## src/rtl/cpu_ctrl_pkg.sv

```systemverilog
// Shared definitions for the hardwired CPU control sequencer: opcode map,
// FSM state encoding, instruction classes and small decode helpers.
package cpu_ctrl_pkg;

  localparam int OP_W = 5;

  // Instruction opcodes (IR[31:27])
  localparam logic [OP_W-1:0] OP_LD   = 5'b00000;
  localparam logic [OP_W-1:0] OP_LDI  = 5'b00001;
  localparam logic [OP_W-1:0] OP_ST   = 5'b00010;
  localparam logic [OP_W-1:0] OP_ADD  = 5'b00011;
  localparam logic [OP_W-1:0] OP_SUB  = 5'b00100;
  localparam logic [OP_W-1:0] OP_AND  = 5'b00101;
  localparam logic [OP_W-1:0] OP_OR   = 5'b00110;
  localparam logic [OP_W-1:0] OP_ROR  = 5'b00111;
  localparam logic [OP_W-1:0] OP_ROL  = 5'b01000;
  localparam logic [OP_W-1:0] OP_SHR  = 5'b01001;
  localparam logic [OP_W-1:0] OP_SHRA = 5'b01010;
  localparam logic [OP_W-1:0] OP_SHL  = 5'b01011;
  localparam logic [OP_W-1:0] OP_ADDI = 5'b01100;
  localparam logic [OP_W-1:0] OP_ANDI = 5'b01101;
  localparam logic [OP_W-1:0] OP_ORI  = 5'b01110;
  localparam logic [OP_W-1:0] OP_DIV  = 5'b01111;
  localparam logic [OP_W-1:0] OP_MUL  = 5'b10000;
  localparam logic [OP_W-1:0] OP_NEG  = 5'b10001;
  localparam logic [OP_W-1:0] OP_NOT  = 5'b10010;
  localparam logic [OP_W-1:0] OP_BR   = 5'b10011;
  localparam logic [OP_W-1:0] OP_JR   = 5'b10101;
  localparam logic [OP_W-1:0] OP_IN   = 5'b10110;
  localparam logic [OP_W-1:0] OP_OUT  = 5'b10111;
  localparam logic [OP_W-1:0] OP_MFLO = 5'b11000;
  localparam logic [OP_W-1:0] OP_MFHI = 5'b11001;
  localparam logic [OP_W-1:0] OP_NOP  = 5'b11010;
  localparam logic [OP_W-1:0] OP_HALT = 5'b11011;

  // ALU code used for address, immediate-add and branch-target arithmetic
  localparam logic [OP_W-1:0] ALU_ADD = OP_ADD;

  // Sequencer states: fetch F0/F1/FW/F2, execute E0..E4 plus the ld data-read wait EW
  typedef enum logic [3:0] {
    ST_RESET,
    ST_F0,
    ST_F1,
    ST_FW,
    ST_F2,
    ST_E0,
    ST_E1,
    ST_E2,
    ST_E3,
    ST_EW,
    ST_E4,
    ST_HALT
  } state_t;

  // Instructions grouped by identical control-step sequences
  typedef enum logic [3:0] {
    CL_NONE,
    CL_ALU_R,
    CL_ALU_I,
    CL_LDI,
    CL_LD,
    CL_ST,
    CL_MULDIV,
    CL_UNARY,
    CL_BR,
    CL_JR,
    CL_IN,
    CL_OUT,
    CL_MFLO,
    CL_MFHI,
    CL_HALT
  } op_class_t;

  function automatic op_class_t op_class(input logic [OP_W-1:0] op);
    case (op)
      OP_ADD, OP_SUB, OP_AND, OP_OR, OP_ROR,
      OP_ROL, OP_SHR, OP_SHRA, OP_SHL:    return CL_ALU_R;
      OP_ADDI, OP_ANDI, OP_ORI:           return CL_ALU_I;
      OP_LDI:                             return CL_LDI;
      OP_LD:                              return CL_LD;
      OP_ST:                              return CL_ST;
      OP_DIV, OP_MUL:                     return CL_MULDIV;
      OP_NEG, OP_NOT:                     return CL_UNARY;
      OP_BR:                              return CL_BR;
      OP_JR:                              return CL_JR;
      OP_IN:                              return CL_IN;
      OP_OUT:                             return CL_OUT;
      OP_MFLO:                            return CL_MFLO;
      OP_MFHI:                            return CL_MFHI;
      OP_HALT:                            return CL_HALT;
      default:                            return CL_NONE;
    endcase
  endfunction

  // Number of execute steps, not counting the extra ld memory-wait cycles
  function automatic logic [2:0] exec_steps(input op_class_t c);
    case (c)
      CL_ALU_R, CL_ALU_I, CL_LDI:          return 3'd3;
      CL_LD, CL_ST:                        return 3'd5;
      CL_MULDIV, CL_BR:                    return 3'd4;
      CL_UNARY:                            return 3'd2;
      CL_JR, CL_IN, CL_OUT,
      CL_MFLO, CL_MFHI:                    return 3'd1;
      default:                             return 3'd0;
    endcase
  endfunction

  // Immediate forms run the ALU operation of their register counterpart
  function automatic logic [OP_W-1:0] alu_code(input logic [OP_W-1:0] op);
    case (op)
      OP_ADDI: return OP_ADD;
      OP_ANDI: return OP_AND;
      OP_ORI:  return OP_OR;
      default: return op;
    endcase
  endfunction

endpackage

```

## src/rtl/control_sequencer_mem_wait_counter.sv

```systemverilog
// Loadable down-counter of RAM read wait cycles; shared by the instruction
// fetch read and the ld data read. 'last' marks the final wait cycle.
module mem_wait_counter #(
  parameter int MEM_WAIT = 1
) (
  input  logic Clock,
  input  logic clear,
  input  logic load,
  input  logic dec,
  output logic last
);

  logic [1:0] cnt;

  // Load with the wait length on entry to a read, count down while waiting
  always_ff @(posedge Clock or negedge clear) begin
    if (!clear) begin
      cnt <= 2'd0;
    end else if (load) begin
      cnt <= 2'(MEM_WAIT);
    end else if (dec && (cnt != 2'd0)) begin
      cnt <= cnt - 2'd1;
    end
  end

  assign last = (cnt == 2'd1);

endmodule

```

## src/rtl/control_sequencer.sv

```systemverilog
// Hardwired control unit: fetch, decode of IR[31:27], per-instruction
// execute steps, and halt. All control nets are Moore-decoded from the
// state and the opcode latched at the end of F2 (br PCin also follows
// con_ff_bit in its final step). MEM_WAIT must lie in 0..3.
module control_sequencer
  import cpu_ctrl_pkg::*;
#(
  parameter int DATA_WIDTH   = 32,
  parameter int OPCODE_WIDTH = 5,
  parameter int MEM_WAIT     = 1
) (
  input  logic                    Clock,
  input  logic                    clear,
  input  logic [DATA_WIDTH-1:0]   IR,
  input  logic                    con_ff_bit,
  input  logic                    Stop,
  output logic                    Run,
  output logic                    HIout,
  output logic                    LOout,
  output logic                    Zhi_out,
  output logic                    Zlo_out,
  output logic                    PCout,
  output logic                    MDRout,
  output logic                    Inport_out,
  output logic                    Cout,
  output logic                    MARin,
  output logic                    Zin,
  output logic                    PCin,
  output logic                    MDRin,
  output logic                    IRin,
  output logic                    Yin,
  output logic                    HIin,
  output logic                    LOin,
  output logic                    outport_in,
  output logic                    CONin,
  output logic                    Gra,
  output logic                    Grb,
  output logic                    Grc,
  output logic                    Rin,
  output logic                    Rout,
  output logic                    BAout,
  output logic [OPCODE_WIDTH-1:0] opcode,
  output logic                    IncPC,
  output logic                    Mem_Read,
  output logic                    Mem_Write,
  output logic                    Mem_enable512x32
);

  state_t                  state;
  state_t                  state_next;
  state_t                  boundary_state;
  logic [OPCODE_WIDTH-1:0] ir_op;
  logic [OPCODE_WIDTH-1:0] op_q;
  op_class_t               cls;
  op_class_t               ir_cls;
  logic [2:0]              steps;
  logic                    wait_load;
  logic                    wait_dec;
  logic                    wait_last;
  logic                    unused_ir_bits;

  assign ir_op          = IR[DATA_WIDTH-1 -: OPCODE_WIDTH];
  assign unused_ir_bits = ^IR[DATA_WIDTH-OPCODE_WIDTH-1:0];
  assign ir_cls         = op_class(ir_op);
  assign cls            = op_class(op_q);
  assign steps          = exec_steps(cls);

  // Stop only matters in the last cycle of an instruction
  assign boundary_state = Stop ? ST_HALT : ST_F0;

  // Read waits start after F1 (fetch) or E3 (ld data read)
  assign wait_load = (state == ST_F1) || ((state == ST_E3) && (cls == CL_LD));
  assign wait_dec  = (state == ST_FW) || (state == ST_EW);

  mem_wait_counter #(
    .MEM_WAIT (MEM_WAIT)
  ) u_wait (
    .Clock (Clock),
    .clear (clear),
    .load  (wait_load),
    .dec   (wait_dec),
    .last  (wait_last)
  );

  // State register and opcode latch; opcode captured on the F2 -> E0 edge
  always_ff @(posedge Clock or negedge clear) begin
    if (!clear) begin
      state <= ST_RESET;
      op_q  <= '0;
    end else begin
      state <= state_next;
      if (state == ST_F2) begin
        op_q <= ir_op;
      end
    end
  end

  // Next-state sequencing through fetch, execute steps and halt
  always_comb begin
    state_next = state;
    case (state)
      ST_RESET: state_next = ST_F0;
      ST_F0:    state_next = ST_F1;
      ST_F1:    state_next = (MEM_WAIT == 0) ? ST_F2 : ST_FW;
      ST_FW:    state_next = wait_last ? ST_F2 : ST_FW;
      ST_F2: begin
        if (ir_cls == CL_HALT) begin
          state_next = ST_HALT;
        end else if (exec_steps(ir_cls) == 3'd0) begin
          state_next = boundary_state;
        end else begin
          state_next = ST_E0;
        end
      end
      ST_E0:    state_next = (steps == 3'd1) ? boundary_state : ST_E1;
      ST_E1:    state_next = (steps == 3'd2) ? boundary_state : ST_E2;
      ST_E2:    state_next = (steps == 3'd3) ? boundary_state : ST_E3;
      ST_E3: begin
        if (cls == CL_LD) begin
          state_next = (MEM_WAIT == 0) ? ST_E4 : ST_EW;
        end else begin
          state_next = (steps == 3'd4) ? boundary_state : ST_E4;
        end
      end
      ST_EW:    state_next = wait_last ? ST_E4 : ST_EW;
      ST_E4:    state_next = boundary_state;
      ST_HALT:  state_next = ST_HALT;
      default:  state_next = ST_RESET;
    endcase
  end

  // Control-net decode from state and latched opcode
  always_comb begin
    Run              = 1'b0;
    HIout            = 1'b0;
    LOout            = 1'b0;
    Zhi_out          = 1'b0;
    Zlo_out          = 1'b0;
    PCout            = 1'b0;
    MDRout           = 1'b0;
    Inport_out       = 1'b0;
    Cout             = 1'b0;
    MARin            = 1'b0;
    Zin              = 1'b0;
    PCin             = 1'b0;
    MDRin            = 1'b0;
    IRin             = 1'b0;
    Yin              = 1'b0;
    HIin             = 1'b0;
    LOin             = 1'b0;
    outport_in       = 1'b0;
    CONin            = 1'b0;
    Gra              = 1'b0;
    Grb              = 1'b0;
    Grc              = 1'b0;
    Rin              = 1'b0;
    Rout             = 1'b0;
    BAout            = 1'b0;
    opcode           = '0;
    IncPC            = 1'b0;
    Mem_Read         = 1'b0;
    Mem_Write        = 1'b0;
    Mem_enable512x32 = 1'b0;

    Run = (state != ST_RESET) && (state != ST_HALT);

    case (state)
      ST_F0: begin
        PCout = 1'b1; MARin = 1'b1; IncPC = 1'b1; Zin = 1'b1;
      end
      ST_F1: begin
        Zlo_out = 1'b1; PCin = 1'b1;
        Mem_Read = 1'b1; Mem_enable512x32 = 1'b1;
        MDRin = (MEM_WAIT == 0);
      end
      ST_FW: begin
        Mem_Read = 1'b1; Mem_enable512x32 = 1'b1;
        MDRin = wait_last;
      end
      ST_F2: begin
        MDRout = 1'b1; IRin = 1'b1;
      end
      ST_E0: begin
        case (cls)
          CL_ALU_R, CL_ALU_I: begin Grb = 1'b1; Rout = 1'b1; Yin = 1'b1; end
          CL_LDI, CL_LD, CL_ST: begin Grb = 1'b1; BAout = 1'b1; Yin = 1'b1; end
          CL_MULDIV: begin Gra = 1'b1; Rout = 1'b1; Yin = 1'b1; end
          CL_UNARY: begin Grb = 1'b1; Rout = 1'b1; Zin = 1'b1; opcode = op_q; end
          CL_BR: begin Gra = 1'b1; Rout = 1'b1; CONin = 1'b1; end
          CL_JR: begin Gra = 1'b1; Rout = 1'b1; PCin = 1'b1; end
          CL_IN: begin Inport_out = 1'b1; Gra = 1'b1; Rin = 1'b1; end
          CL_OUT: begin Gra = 1'b1; Rout = 1'b1; outport_in = 1'b1; end
          CL_MFLO: begin LOout = 1'b1; Gra = 1'b1; Rin = 1'b1; end
          CL_MFHI: begin HIout = 1'b1; Gra = 1'b1; Rin = 1'b1; end
          default: ;
        endcase
      end
      ST_E1: begin
        case (cls)
          CL_ALU_R: begin Grc = 1'b1; Rout = 1'b1; Zin = 1'b1; opcode = alu_code(op_q); end
          CL_ALU_I: begin Cout = 1'b1; Zin = 1'b1; opcode = alu_code(op_q); end
          CL_LDI, CL_LD, CL_ST: begin Cout = 1'b1; Zin = 1'b1; opcode = ALU_ADD; end
          CL_MULDIV: begin Grb = 1'b1; Rout = 1'b1; Zin = 1'b1; opcode = op_q; end
          CL_UNARY: begin Zlo_out = 1'b1; Gra = 1'b1; Rin = 1'b1; end
          CL_BR: begin PCout = 1'b1; Yin = 1'b1; end
          default: ;
        endcase
      end
      ST_E2: begin
        case (cls)
          CL_ALU_R, CL_ALU_I, CL_LDI: begin Zlo_out = 1'b1; Gra = 1'b1; Rin = 1'b1; end
          CL_LD, CL_ST: begin Zlo_out = 1'b1; MARin = 1'b1; end
          CL_MULDIV: begin Zlo_out = 1'b1; LOin = 1'b1; end
          CL_BR: begin Cout = 1'b1; Zin = 1'b1; opcode = ALU_ADD; end
          default: ;
        endcase
      end
      ST_E3: begin
        case (cls)
          CL_LD: begin
            Mem_Read = 1'b1; Mem_enable512x32 = 1'b1;
            MDRin = (MEM_WAIT == 0);
          end
          CL_ST: begin Gra = 1'b1; Rout = 1'b1; MDRin = 1'b1; end
          CL_MULDIV: begin Zhi_out = 1'b1; HIin = 1'b1; end
          CL_BR: begin Zlo_out = 1'b1; PCin = con_ff_bit; end
          default: ;
        endcase
      end
      ST_EW: begin
        Mem_Read = 1'b1; Mem_enable512x32 = 1'b1;
        MDRin = wait_last;
      end
      ST_E4: begin
        case (cls)
          CL_LD: begin MDRout = 1'b1; Gra = 1'b1; Rin = 1'b1; end
          CL_ST: begin Mem_Write = 1'b1; Mem_enable512x32 = 1'b1; end
          default: ;
        endcase
      end
      default: ;
    endcase
  end

endmodule

```

## config.mk

```make
export PLATFORM = asap7
export DESIGN_NAME = control_sequencer
export DESIGN_NICKNAME = d
export VERILOG_FILES = /design/src/rtl/cpu_ctrl_pkg.sv /design/src/rtl/control_sequencer_mem_wait_counter.sv /design/src/rtl/control_sequencer.sv
export SDC_FILE = /design/constraint.sdc
export NUM_CORES = 1
export LEC_CHECK = 0
export ABC_AREA = 1
export BUFFER_PORTS_ARGS = -buffer_cell BUFx4_ASAP7_75t_R
export CORE_ASPECT_RATIO = 0.7
export CORE_MARGIN = 0.5
export CORE_UTILIZATION = 40
export CORNER = BC
export CTS_BUF_LIST = BUFx4_ASAP7_75t_R BUFx8_ASAP7_75t_R
export DETAILED_ROUTE_END_ITERATION = 10
export HOLD_SLACK_MARGIN = 2.0
export PLACE_DENSITY = 0.64
export SLEW_MARGIN = 20
export SYNTH_ARGS = -nofsm -noshare
export SYNTH_HDL_FRONTEND = slang
export SYNTH_HIERARCHICAL = 1
export SYNTH_MINIMUM_KEEP_SIZE = 0
export SYNTH_SLANG_ARGS = --single-unit
```

## constraint.sdc

```tcl
# times in ps, capacitances in fF
create_clock -name Clock -period 355 [get_ports Clock]
set_clock_uncertainty 5 [all_clocks]
set_input_delay 0 -clock Clock [delete_from_list [all_inputs] [get_ports Clock]]
set_output_delay 0 -clock Clock [all_outputs]
set_load 1 [all_outputs]
```

## asap7_excerpts/config.mk

```make
# Excerpt of asap7/config.mk
# The design's config.mk overrides what is set with ?=.
export DONT_USE_CELLS          = *x1p*_ASAP7* *xp*_ASAP7*
export DONT_USE_CELLS          += SDF* ICG*
export IO_PLACER_H             ?= M4
export IO_PLACER_V             ?= M5
export PLACE_DENSITY ?= 0.60
export MIN_ROUTING_LAYER       ?= M2
export MIN_CLK_ROUTING_LAYER   ?= M4
export MAX_ROUTING_LAYER       ?= M7
```

## asap7_excerpts/tech.lef

```lef
# Excerpt of asap7/lef/asap7_tech_1x_201209.lef
LAYER M2
  TYPE ROUTING ;
  DIRECTION HORIZONTAL ;
  WIDTH 0.018 ;
  PITCH 0.045 0.036 ;
END M2
LAYER M3
  TYPE ROUTING ;
  DIRECTION VERTICAL ;
  PITCH 0.036 ;
  WIDTH 0.018 ;
END M3
LAYER M4
  TYPE ROUTING ;
  DIRECTION HORIZONTAL ;
  PITCH 0.048 ;
  WIDTH 0.024 ;
END M4
LAYER M5
  TYPE ROUTING ;
  DIRECTION VERTICAL ;
  PITCH 0.048 ;
  WIDTH 0.024 ;
END M5
LAYER M6
  TYPE ROUTING ;
  DIRECTION HORIZONTAL ;
  PITCH 0.064 ;
  WIDTH 0.032 ;
END M6
LAYER M7
  TYPE ROUTING ;
  DIRECTION VERTICAL ;
  PITCH 0.064 ;
  WIDTH 0.032 ;
  TYPE ROUTING ;
  DIRECTION VERTICAL ;
END M7
# Excerpt of asap7/lef/asap7sc7p5t_28_R_1x_220121a.lef
SITE asap7sc7p5t
  CLASS CORE ;
  SIZE 0.054 BY 0.270 ;
END asap7sc7p5t
```

## asap7_excerpts/setRC.tcl

```tcl
# Excerpt of asap7/setRC.tcl
# kohm/um and fF/um, for estimates until the routed wires are extracted.
set_layer_rc -layer M2 -resistance 4.62311E-02 -capacitance 1.84542E-01
set_layer_rc -layer M3 -resistance 3.63251E-02 -capacitance 1.53955E-01
set_layer_rc -layer M4 -resistance 2.03083E-02 -capacitance 1.89434E-01
set_layer_rc -layer M5 -resistance 1.93005E-02 -capacitance 1.71593E-01
set_layer_rc -layer M6 -resistance 1.18619E-02 -capacitance 1.76146E-01
set_layer_rc -layer M7 -resistance 1.25311E-02 -capacitance 1.47030E-01
set_wire_rc -signal -resistance 3.23151E-02 -capacitance 1.73323E-01
set_wire_rc -clock -resistance 5.13971E-02 -capacitance 1.44549E-01
```

## asap7_excerpts/cells.lib

```liberty
/* An excerpt, not the whole library; the values are those that the flow read. Cells: for some kinds
   of gate, the type with the most total area after synthesis (run 1). It also covers part of the
   worst setup path after synthesis (run 1). Delay tables are given for some arcs of that path, cut
   to the rows and columns near its slews and loads. Units and nominal conditions, the same in each
   file, are given once. Everything else is left out. */
/* asap7/lib/NLDM/asap7sc7p5t_AO_RVT_FF_nldm_211120.lib.gz */
library (asap7sc7p5t_AO_RVT_FF_nldm_211120) {
  delay_model : table_lookup;
  capacitive_load_unit (1,ff);
  leakage_power_unit : "1pW";
  time_unit : "1ps";
  voltage_unit : "1V";
  nom_temperature : 0;
  nom_voltage : 0.77;
  operating_conditions (PVT_0P77V_0C) {
    process : 1;
    temperature : 0;
    voltage : 0.77;
  }
  lu_table_template (delay_template_7x7_x1) {
    variable_1 : input_net_transition;
    variable_2 : total_output_net_capacitance;
  }
  cell (AOI21x1_ASAP7_75t_R) {
    area : 0.11664;
    leakage_power () {
      value : 80.7926;
    }
    pin (Y) {
      direction : output;
      function : "(!A1 * !B) + (!A2 * !B)";
      timing () {
        related_pin : "A2";
        timing_sense : negative_unate;
        timing_type : combinational;
        cell_fall (delay_template_7x7_x1) {
          index_1 ("10, 20, 40");
          index_2 ("0.72, 1.44");
          values ( \
            "6.92913, 8.51255", \
            "8.257, 10.0469", \
            "10.0276, 12.2812" \
          );
        }
      }
    }
    pin (A1) {
      direction : input;
      capacitance : 1.23979;
    }
    pin (A2) {
      direction : input;
      capacitance : 1.08977;
    }
    pin (B) {
      direction : input;
      capacitance : 1.24162;
    }
  }
}
/* asap7/lib/NLDM/asap7sc7p5t_OA_RVT_FF_nldm_211120.lib.gz */
library (asap7sc7p5t_OA_RVT_FF_nldm_211120) {
  lu_table_template (delay_template_7x7_x1) {
    variable_1 : input_net_transition;
    variable_2 : total_output_net_capacitance;
  }
  cell (OAI21x1_ASAP7_75t_R) {
    area : 0.11664;
    leakage_power () {
      value : 91.5746;
    }
    pin (Y) {
      direction : output;
      function : "(!A1 * !A2) + (!B)";
      timing () {
        related_pin : "A1";
        timing_sense : negative_unate;
        timing_type : combinational;
        cell_rise (delay_template_7x7_x1) {
          index_1 ("10, 20");
          index_2 ("5.76, 11.52, 23.04");
          values ( \
            "22.0504, 36.7651, 65.9289", \
            "25.3339, 39.8842, 68.9281" \
          );
        }
      }
    }
    pin (A1) {
      direction : input;
      capacitance : 1.23921;
    }
    pin (A2) {
      direction : input;
      capacitance : 1.07892;
    }
    pin (B) {
      direction : input;
      capacitance : 1.37889;
    }
  }
}
/* asap7/lib/NLDM/asap7sc7p5t_SIMPLE_RVT_FF_nldm_211120.lib.gz */
library (asap7sc7p5t_SIMPLE_RVT_FF_nldm_250407) {
  lu_table_template (delay_template_7x7) {
    variable_1 : input_net_transition;
    variable_2 : total_output_net_capacitance;
  }
  cell (NAND2x1_ASAP7_75t_R) {
    area : 0.08748;
    cell_leakage_power : 73.0228;
    leakage_power () {
      value : 73.0228;
    }
    pin (Y) {
      direction : output;
      function : "(!A) + (!B)";
    }
    pin (A) {
      direction : input;
      capacitance : 1.07898;
    }
    pin (B) {
      direction : input;
      capacitance : 1.08055;
    }
  }
  cell (NAND3x1_ASAP7_75t_R) {
    area : 0.16038;
    pin (Y) {
      direction : output;
      function : "(!A) + (!B) + (!C)";
      timing () {
        related_pin : "C";
        timing_sense : negative_unate;
        timing_type : combinational;
        cell_rise (delay_template_7x7) {
          index_1 ("10, 20");
          index_2 ("0.72, 1.44, 2.88");
          values ( \
            "12.5021, 14.5585, 18.5541", \
            "15.8824, 17.9823, 21.9882" \
          );
        }
      }
    }
    pin (A) {
      direction : input;
      capacitance : 1.42068;
    }
    pin (B) {
      direction : input;
      capacitance : 1.38196;
    }
    pin (C) {
      direction : input;
      capacitance : 1.33341;
    }
  }
  cell (NOR2x1_ASAP7_75t_R) {
    area : 0.08748;
    cell_leakage_power : 45.8729;
    leakage_power () {
      value : 45.8729;
    }
    pin (Y) {
      direction : output;
      function : "(!A * !B)";
      timing () {
        related_pin : "B";
        timing_sense : negative_unate;
        timing_type : combinational;
        cell_fall (delay_template_7x7) {
          index_1 ("5, 10, 20, 40, 80, 160");
          index_2 ("0.72, 1.44, 2.88, 5.76");
          values ( \
            "5.76459, 7.58798, 11.061, 17.8188", \
            "7.09374, 9.07232, 12.5792, 19.3799", \
            "8.81029, 11.4265, 15.6103, 22.5113", \
            "11.1162, 14.5169, 20.0074, 28.5541", \
            "14.1667, 18.6409, 25.8586, 37.1815", \
            "18.2503, 24.149, 33.5791, 48.4299" \
          );
        }
      }
    }
    pin (A) {
      direction : input;
      capacitance : 1.08944;
    }
    pin (B) {
      direction : input;
      capacitance : 1.10419;
    }
  }
}
/* asap7/lib/NLDM/asap7sc7p5t_SEQ_RVT_FF_nldm_220123.lib */
library (asap7sc7p5t_SEQ_RVT_FF_nldm_220123) {
  cell (DFFASRHQNx1_ASAP7_75t_R) {
    area : 0.37908;
    leakage_power () {
      value : 190.671;
    }
    pin (QN) {
      direction : output;
      function : "IQN";
    }
    pin (CLK) {
      direction : input;
      capacitance : 0.503152;
    }
    pin (D) {
      direction : input;
      capacitance : 0.623429;
    }
    pin (RESETN) {
      direction : input;
      capacitance : 0.802909;
    }
    pin (SETN) {
      direction : input;
      capacitance : 1.16446;
    }
    ff (IQN,IQNN) {
      clear : "!SETN";
      clocked_on : "CLK";
      next_state : "!D";
      preset : "!RESETN";
    }
  }
}
```

The excerpt's cells in the synthesized netlist (run 1).
Cells by type: DFFASRHQNx1 (count 11, total area 4.170 µm²); NAND2x1 (count 41, total area 3.587 µm²); OAI21x1 (count 28, total area 3.266 µm²); NOR2x1 (count 35, total area 3.062 µm²); AOI21x1 (count 26, total area 3.033 µm²); NAND3x1 (count 6, total area 0.962 µm²); types not in the excerpt (28) (count 154, total area 13.851 µm²); all cells (count 301, total area 31.930 µm²).

Slew, load and delay along the worst setup path after synthesis (run 1). Ideal clock, no wire load.

Path type: register to register. Launch clock arrival: 0.0 ps.

Arc by arc: DFFASRHQNx1 (arc CLK->QN, edges rise->fall, input transition 0.0 ps, fanout 5, load capacitance 5.89 fF, cell delay 55.2 ps, output arrival 55.2 ps); BUFx6f (arc A->Y, edges fall->fall, input transition 41.1 ps, fanout 10, load capacitance 10.53 fF, cell delay 25.1 ps, output arrival 80.3 ps); NAND3x1 (arc C->Y, edges fall->rise, input transition 13.4 ps, fanout 2, load capacitance 2.17 fF, cell delay 17.8 ps, output arrival 98.1 ps); AOI21x1 (arc A2->Y, edges rise->fall, input transition 23.6 ps, fanout 1, load capacitance 1.22 fF, cell delay 9.9 ps, output arrival 108.0 ps); OAI21x1 (arc A1->Y, edges fall->rise, input transition 13.7 ps, fanout 8, load capacitance 10.19 fF, cell delay 34.5 ps, output arrival 142.5 ps); NOR2x1 (arc B->Y, edges rise->fall, input transition 63.8 ps, fanout 3, load capacitance 2.37 fF, cell delay 21.2 ps, output arrival 163.7 ps); OAI21x1 (arc A2->Y, edges fall->rise, input transition 25.4 ps, fanout 3, load capacitance 2.75 fF, cell delay 17.4 ps, output arrival 181.1 ps); NOR2x1 (arc A->Y, edges rise->fall, input transition 29.2 ps, fanout 2, load capacitance 1.77 fF, cell delay 15.8 ps, output arrival 196.9 ps); AOI21x1 (arc A2->Y, edges fall->rise, input transition 17.8 ps, fanout 1, load capacitance 1.10 fF, cell delay 11.3 ps, output arrival 208.3 ps); NOR2x1 (arc B->Y, edges rise->fall, input transition 13.7 ps, fanout 2, load capacitance 2.16 fF, cell delay 11.8 ps, output arrival 220.1 ps); NAND2x1 (arc B->Y, edges fall->rise, input transition 16.4 ps, fanout 1, load capacitance 0.62 fF, cell delay 8.9 ps, output arrival 229.0 ps).

Arrival: 229.0 ps. Data required time: 335.0 ps. Slack: 106.1 ps.

==> run summary, run 1 <==
pwr/cell area: 25210 nW/µm²
maximum VDD drop: 0.006656 V
Die X: 11.68 µm
final non-filler cell area: 38.13 µm²
Crit. End Element: output pin
Crit Path Max Fanout: 10
CP arrival: 327 ps
delay of the slowest critical-path stage: 75 ps
status: completed
GR Util All Layers: 0.08965
Vert. Die Dim: 8.475 µm
Final Hold Viols: 0
Syn-to-layout area delta: 19.41%
TritonCTS clock tree: built
final setup fails: 0
Clk pwr share: 0.039
Tmin final: 332.4 ps
Worst path most repeated cell: NAND2x2
sequential fraction of the synthesis area: 0.1306
LEAKAGE: 22.94 nW
grt total ovfl: 0
worst skew pair latency: 36 ps
Yosys cell types: 34
placed inst area: 37.03 µm²
H-tree Lvls: 1
DR iter-0 viols: 47
setup TNS: 0 ps
synthesized area: 31.93 µm²
Initial Utilization: 0.4117
Slew Viols, Final: 0
Hold Crit Class: in -> reg
first-pass GRT wire length: 1140 µm
fin crit share: 0.9364
fraction of layout cells with a size suffix above 1: 0.2910
Core ar.: 77.55 µm²
critical path launch point type: register
DR vias/cell: 6.708
RSZ-0062 raised after global routing: false
number of global-route vias before repair: 2424
Yosys reg bits: 11
Critical-path top delay cell: DFFASRHQNx1
io pins: 70
Seq pwr share: 0.122
router iterations before antenna repair: 2
Port Buf Inserts: 42
fmax: 3008 MHz
DRC viols: 0
Slew headroom: 0.7045
post-DP HPWL: 588.7 µm
# nets final: 391
post-CTS setup buffers: 0
Max Cap Viol: 0
Vias: 2737
Diodes inserted: 0
Pint: 0.3960 mW
most frequent cells in the layout: 45 x BUFx4, 41 x NAND2x1, 35 x NOR2x1
largest net degree at the start of global routing: 13
top cells by area, synth: DFFASRHQNx1 13%, NAND2x1 11%, OAI21x1 10%
CP cell instances: INVx5 > NAND2x2 > NOR2x2 > AOI21x1 > OAI21x1 > NAND2x2 > NOR2x2 > NAND2x2 > AND3x2 > NAND3x1 > BUFx4
Power Total: 0.9610 mW
worst-margin pin slew: 94.55 ps
sequential cell area: 4.170 µm²
# resized after CTS: 0
P_sw: 0.5650 mW
Clk pin slew, worst setup/hold paths: 12 ps
Sink Count: 11
num rows: 27
syn_area_per_cell: 0.1061 µm²
Net Sw Frac: 0.5879
routed wire length: 698 µm
post-route core utilization: 0.4916
CTS hold repair buffers: 10
Antenna Nets Post-Route: 0
fillers: 445
most common cell after layout, fill and taps aside: BUFx4
WL per Instance: 1.711 µm
CTS Buf Count: 3
Ys Warns: 33
full die area: 98.97 µm²
Cells after Synth: 301
cell taking the most area after synthesis: DFFASRHQNx1
WP data required: 350 ps
Combinational Power Share: 0.839
clock root buffer: BUFx4
area of the multi-input gates: 24.47 µm²
Synth top area share: 0.1306
CTS Buffer Depth: 2
Worst Path Class, Setup: reg -> out
routability cong.: 0.5760
final cells by class:
| cell class | count | share of cell area |
|---|---|---|
| inverters | 36 | 0.04474 |
| flip-flops and latches | 11 | 0.1094 |
| clock inverters | 1 | 0.001530 |
| repair buffers | 56 | 0.1407 |
| tie cells | 11 | 0.01262 |
| clock buffers | 3 | 0.008031 |
| well taps | 54 | 0.04130 |
| multi-input cells | 236 | 0.6417 |
per-layer routing:
| metal | wire length, µm | GRT usage | vias up |
|---|---|---|---|
| M2 | 319 | 0.2447 | 1479 |
| M4 | 70 | 0.01988 | 20 |
| M1 | - | - | 1092 |
| M5 | 11 | 0.009826 | 0 |
| M3 | 297 | 0.1580 | 146 |
| M7 | 0 | 0 | - |
| M6 | 0 | 0 | 0 |
critical path: cells and delay by family (launching register included):
family	cells	cell delay [ps]
flip-flops	1	75
AO/OA/AOI/OAI	2	43
buffers and inverters	2	40
AND/OR/NAND/NOR	7	125
cells in the mapped netlist:
cell type / count
NOR3x1: 2
OR4x1: 3
AOI21x1: 26
AND5x1: 2
NAND2x1: 41
INVx1: 30
OR2x2: 2
AO21x1: 25
OA21x2: 5
BUFx3: 2
AND3x1: 20
NAND2x2: 8
AND3x2: 1
OAI21x1: 28
BUFx4f: 2
OAI22x1: 1
OR5x1: 2
INVx5: 1
DFFASRHQNx1: 11
TIEHIx1: 2
NOR2x2: 4
AND2x2: 15
AOI211x1: 2
AO221x1: 1
INVx2: 5
OR3x1: 2
BUFx6f: 3
AO22x1: 2
BUFx2: 9
AND4x1: 1
AND3x4: 1
NAND3x1: 6
NOR2x1: 35
NOR3x2: 1
path summary, 6_finish.rpt:
check / from / end / slack, ps / cells after the start
setup / recovery: op_q[0] / Gra / 23 / 11
hold / removal: IR[31] / op_q[4] / 5 / 4
setup reg to reg: op_q[0] / state[1] / 68 / 10
hold reg to reg: u_wait/cnt[1] / u_wait/cnt[1] / 36 / 1
max in group asynchronous: clear / state[1] / 324 / 5
min in group asynchronous: clear / u_wait/cnt[1] / 10 / 5
through the flow:
stage / hold slack, ps / instances / setup slack (ps)
floorplan: -21.90 / 310 / 106.1
global placement: 4.540 / 394 / 63.33
detailed placement: 4.425 / 394 / 63.92
CTS: 4.000 / 408 / 24.33
global route: 4.559 / 408 / 9.053
finish: 4.529 / 408 / 22.59
registers in the layout (all words and copies together), names as in the netlist:
signal      count
u_wait/cnt      2
state           4
op_q            5
power by group through the flow:
| stage | sequential [mW] | clock [mW] | combinational (mW) |
|---|---|---|---|
| floorplan | 0.0971 | 0 | 0.712 |
| global placement | 0.118 | 0 | 0.801 |
| detailed placement | 0.118 | 0 | 0.804 |
| CTS | 0.117 | 0.0379 | 0.807 |
| global route | 0.119 | 0.0400 | 0.845 |
| finish | 0.117 | 0.0375 | 0.806 |
cell families (layout without fill, tap and decap cells):
kind of cell / after synthesis / after routing / share of synthesized area
and+or+nand+nor: 146 / 146 / 0.4562
AOI/OAI and AO/OA: 90 / 90 / 0.3100
buffers and inverters: 52 / 96 / 0.1005
DFF: 11 / 11 / 0.1306
other: 2 / 11 / 0.002740
Power figures use the tool's default switching activity.
==> run 2: changes to the inputs <==
ABC_AREA = unset   (was 1)
BUFFER_PORTS_ARGS = -buffer_cell BUFx3_ASAP7_75t_R   (was -buffer_cell BUFx4_ASAP7_75t_R)
CTS_CLUSTER_DIAMETER = 50   (was unset)
PLACE_DENSITY = 0.67   (was 0.64)
==> run 2 against run 1 <==
Sequential power up 11%. Sequential cell count unchanged. Clock power rose by 15%. Critical path type unchanged. Largest cell class unchanged.
==> run summary, run 2 <==
P_sw: 0.2858 mW
CTS Buffer Depth: 2
setup TNS: 0 ps
Syn-to-layout area delta: 25.11%
routed wire length: 544 µm
Core ar.: 55.33 µm²
GR Util All Layers: 0.09557
CTS hold repair buffers: 16
Sink Count: 11
maximum VDD drop: 0.006397 V
CP cell instances: INVx1 > AOI221x1 > AO32x1 > OR3x1 > OR3x1 > BUFx3
end of the worst register-to-register path: state[1]
Initial Utilization: 0.4071
Crit. End Element: output pin
Cell Count Post-Placement: 287
Combinational Power Share: 0.714
area of the multi-input gates: 16.14 µm²
Diodes inserted: 0
# resized after CTS: 0
WL per Instance: 1.772 µm
fillers: 319
Slew Viols, Final: 0
number of global-route vias before repair: 1855
WP data required: 350 ps
Worst Path Buf+Inv: 2
TritonCTS clock tree: built
CP arrival: 290 ps
Pint: 0.3212 mW
fraction of layout cells with a size suffix above 1: 0.4291
Ys Warns: 33
DR vias/cell: 7.078
Max Cap Viol: 0
Hold Crit Class: in -> async
Slew headroom: 0.6894
Tmin final: 294.5 ps
fmax: 3395 MHz
# nets final: 298
most common cell after layout, fill and taps aside: BUFx3
Clk pwr share: 0.071
LEAKAGE: 18.68 nW
Cells after Synth: 206
top cells by area, synth: DFFASRHQNx1 19%, AO21x1 10%, AND2x2 8.5%
RSZ-0062 raised after global routing: false
DR iter-0 viols: 61
Vias: 2173
Seq pwr share: 0.215
final non-filler cell area: 28.18 µm²
max reg flops: 5
routability cong.: 0.5730
Worst path most repeated cell: OR3x1
Net Sw Frac: 0.4708
post-CTS setup buffers: 0
cell taking the most area after synthesis: DFFASRHQNx1
largest net degree at the start of global routing: 19
Worst Path Class, Setup: reg -> out
Yosys reg bits: 11
router iterations before antenna repair: 3
status: completed
Biggest register: op_q
most frequent cells in the layout: 44 x BUFx3, 27 x AO21x1, 22 x AND2x2
H-tree Lvls: 1
first-pass GRT wire length: 880 µm
syn_area_per_cell: 0.1093 µm²
Synth top area share: 0.1851
post-DP HPWL: 416.4 µm
num rows: 23
full die area: 72.55 µm²
R2R cell count: 5
grt total ovfl: 0
critical path launch point type: register
final setup fails: 0
post-route core utilization: 0.5094
fin crit share: 0.8297
worst-margin pin slew: 99.38 ps
Yosys cell types: 33
Critical-path top delay cell: DFFASRHQNx1
most frequent cell after synthesis: AO21x1
Clk pin slew, worst setup/hold paths: 12 ps
delay of the slowest critical-path stage: 71 ps
Antenna Nets Post-Route: 0
io pins: 70
Crit Path Max Fanout: 14
placed inst area: 26.61 µm²
Top Registers: op_q (5), state (4), u_wait/cnt (2)
sequential cell area: 4.170 µm²
Die X: 9.969 µm
DRC viols: 0
final cell count without fillers: 307
Synth async-reset ratio: 1.000
CTS Buf Count: 3
pwr/cell area: 21540 nW/µm²
Vert. Die Dim: 7.278 µm
worst skew pair latency: 36 ps
Main synth FF type: DFFASRHQNx1
synthesized area: 22.53 µm²
clock root buffer: BUFx4
Final Hold Viols: 0
most frequent cells after synthesis: 27 x AO21x1, 22 x AND2x2, 17 x OR3x1
r2r setup slk: 106 ps
Reg-to-Reg Start: op_q[4]
sequential fraction of the synthesis area: 0.1851
Largest delay share family, worst path: flip-flops
Port Buf Inserts: 42
## run 2: cell count changes after synthesis, moves of 7 or more
cell | previous run | this run
INVx1 | 30 | 13
OR3x1 | 2 | 17
OAI21x1 | 28 | 2
AOI21x1 | 26 | 3
AND2x2 | 15 | 22
NAND2x2 | 8 | 0
NAND2x1 | 41 | 10
NOR2x1 | 35 | 9
AND4x1 | 1 | 8
## run 2: worst max path at each step
stage | startpoint | endpoint | slack (ps) | depth (start not counted)
floorplan | state[1] | u_wait/cnt[0] | 162 | 6
global placement | op_q[4] | Gra | 100 | 6
detailed placement | op_q[4] | Gra | 102 | 6
CTS | op_q[4] | Gra | 61 | 6
global route | op_q[4] | Gra | 52 | 6
finish | op_q[4] | Gra | 60 | 6
## run 2: worst min-delay path: stages
cell	delay [ps]
BUFx2	10
BUFx2	11
BUFx2	12
BUFx3	11
BUFx2	23
## run 2: per-layer routing
metal | up-vias | GRT usage | wire length (µm)
M5 | 0 | 0.01616 | 11
M1 | 844 | - | -
M2 | 1136 | 0.2621 | 233
M6 | 0 | 0 | 0
M3 | 170 | 0.1582 | 230
M4 | 23 | 0.03044 | 69
M7 | - | 0 | 0
## run 2: power by group through the flow
stage | Clock, mW | Sequential (mW) | Combinational, mW
after floorplan | 0 | 0.0939 | 0.395
after global placement | 0 | 0.130 | 0.423
after detailed placement | 0 | 0.130 | 0.425
after CTS | 0.0436 | 0.129 | 0.432
after global routing | 0.0451 | 0.133 | 0.451
final | 0.0431 | 0.130 | 0.434
## run 2: logic make-up (layout without fill, tap and decap cells)
group / after synthesis / in the layout / synth area share
simple gates: 99 / 99 / 0.4097
compound gates: 60 / 60 / 0.2926
buf+inv: 32 / 78 / 0.09450
flops: 11 / 11 / 0.1851
other cells: 2 / 11 / 0.003883
xor+xnor: 2 / 2 / 0.01424
## run 2: cell type report
cell class | instances | share of cell area
Multi-Input combinational cell | 161 | 0.5727
Timing Repair Buffer | 60 | 0.1780
Sequential cell | 11 | 0.1480
Tap cell | 46 | 0.04759
Inverter | 14 | 0.02225
Tie cell | 11 | 0.01707
Clock buffer | 4 | 0.01449
## run 2: through the flow
step | hold WS, ps | power (mW) | setup slack, ps
after floorplan | -21.90 | 0.4890 | 161.7
after global placement | -0.8449 | 0.5537 | 100.2
after detailed placement | -0.7349 | 0.5545 | 102.4
after CTS | 4.501 | 0.6047 | 60.76
after global routing | 6.201 | 0.6292 | 51.57
final | 4.236 | 0.6070 | 60.46
==> run 3: changes to the inputs <==
PLACE_DENSITY = 0.7   (was 0.67)
clock period = 240 ps   (was 355 ps; I/O delays follow)
==> run 3 against run 2 <==
Global-route usage up 0.68 points. Power increased by 61%. Die area unchanged. Via count is 5.6% higher. Register-to-register slack lost 79 ps. Sequential share of layout area down 0.96 points. Worst hold slack worse by 0.18 ps. Wire length rose by 8.6%. Worst setup slack got worse by 58 ps. Highest routed layer unchanged. Combinational power up 79%. Non-clock buffer count increased by 22. Count of clock-buffer cells in the layout shrank 1.
==> run summary, run 3 (synthesis gave the netlist of run 2 again) <==
status: completed
R2R cell count: 6
sequential cell area: 4.170 µm²
Sink Count: 11
end of the worst register-to-register path: state[1]
DR vias/cell: 6.973
Top Registers: op_q (5), state (4), u_wait/cnt (2)
clock root buffer: BUFx4
Reg-to-Reg Start: op_q[0]
LEAKAGE: 20.72 nW
routed wire length: 591 µm
CP arrival: 233 ps
fillers: 323
Hold Crit Class: in -> async
Power Total: 0.9796 mW
number of global-route vias before repair: 1963
worst skew pair latency: 37 ps
final setup fails: 0
GR Util All Layers: 0.1023
H-tree Lvls: 1
area of the multi-input gates: 16.21 µm²
Slew headroom: 0.8015
Hold WS: 4.059 ps
most frequent cells in the layout: 66 x BUFx3, 27 x AO21x1, 21 x AND2x2
Slew Viols, Final: 0
Die X: 9.969 µm
grt total ovfl: 0
Syn-to-layout area delta: 33.79%
Antenna Nets Post-Route: 0
Diodes inserted: 0
Core ar.: 55.33 µm²
Port Buf Inserts: 42
Crit. End Element: output pin
pwr/cell area: 32500 nW/µm²
Worst Path Class, Setup: reg -> out
full die area: 72.55 µm²
Max Cap Viol: 0
fmax: 4206 MHz
# nets final: 320
maximum VDD drop: 0.01214 V
CTS Buffer Depth: 2
fraction of layout cells with a size suffix above 1: 0.4770
Crit Path Max Fanout: 6
Vias: 2294
Clk pin slew, worst setup/hold paths: 13 ps
worst-margin pin slew: 63.51 ps
post-DP HPWL: 439.2 µm
r2r setup slk: 27 ps
first-pass GRT wire length: 939 µm
Tmin final: 237.8 ps
Initial Utilization: 0.4071
Final Hold Viols: 0
RSZ-0062 raised after global routing: true
DR iter-0 viols: 63
Biggest register: op_q
WL per Instance: 1.796 µm
most common cell after layout, fill and taps aside: BUFx3
Vert. Die Dim: 7.278 µm
max reg flops: 5
post-route core utilization: 0.5447
largest net degree at the start of global routing: 14
router iterations before antenna repair: 3
num rows: 23
fin crit share: 0.9907
WP data required: 235 ps
critical path launch point type: register
io pins: 70
TritonCTS clock tree: built
DRC viols: 0
CTS Buf Count: 3
routability cong.: 0.5665
[run 3: cell count changes in the layout (fill, tap and decap cells not counted), sizes merged]
cell	change
BUF	+21
INV	+1
[run 3: area by class of cell]
class | instances | share of cell area
Inverter | 14 | 0.02080
Clock buffer | 3 | 0.01016
Timing Repair Buffer | 82 | 0.2303
Multi-Input combinational cell | 161 | 0.5380
Sequential cell | 11 | 0.1384
Clock inverter | 1 | 0.001935
Tie cell | 11 | 0.01597
Tap cell | 46 | 0.04451
[run 3: timing repair]
action / 4_1_cts / 5_1_grt
hold buffers: 16 / 0
endpoints found under the setup margin: 9 / 5
pin swaps: 0 / 1
cloned: 0 / 0
gates resized for setup: 1 / 1
setup buffers: 8 / 5
hold endpoints to repair: 19 / 0
[run 3: report_power, final]
group / total [mW] / internal, mW / switching (mW)
sequential: 0.145 / 0.106 / 0.0395
combinational: 0.777 / 0.395 / 0.382
clock: 0.0573 / 0.0311 / 0.0261
[run 3: worst max-delay path, stage by stage (launching register included)]
cell         delay [ps]
DFFASRHQNx1          58
AND2x4               23
AOI221x1             22
AO32x1               34
OR3x1                23
OR3x1                21
BUFx3                13
[run 3: worst max-delay path by stage]
| stage | cells after the start | to | start |
|---|---|---|---|
| after floorplan | 6 | u_wait/cnt[0] | state[1] |
| after global placement | 6 | Gra | op_q[2] |
| after detailed placement | 6 | Gra | op_q[2] |
| after CTS | 6 | Gra | op_q[3] |
| after global routing | 7 | Gra | op_q[3] |
| final | 6 | Gra | op_q[2] |
[run 3: metal layers]
metal  global-route usage  wire, µm
M7                      0         0
M6                      0         0
M5                0.01616        10
M4                0.02762        71
M3                 0.1958       274
M2                 0.2559       234
[run 3: per-stage QoR]
| stage | setup TNS (ps) | setup WS, ps | instances | cell area, µm² |
|---|---|---|---|---|
| finish | 0 | 2.223 | 329 | 30.14 |
| global route | -1.118 | -1.118 | 329 | 30.14 |
| CTS | -4.072 | -4.072 | 324 | 29.64 |
| detailed placement | 0 | 23.76 | 296 | 27.40 |
| global placement | 0 | 23.27 | 296 | 27.40 |
| floorplan | 0 | 46.67 | 215 | 22.92 |
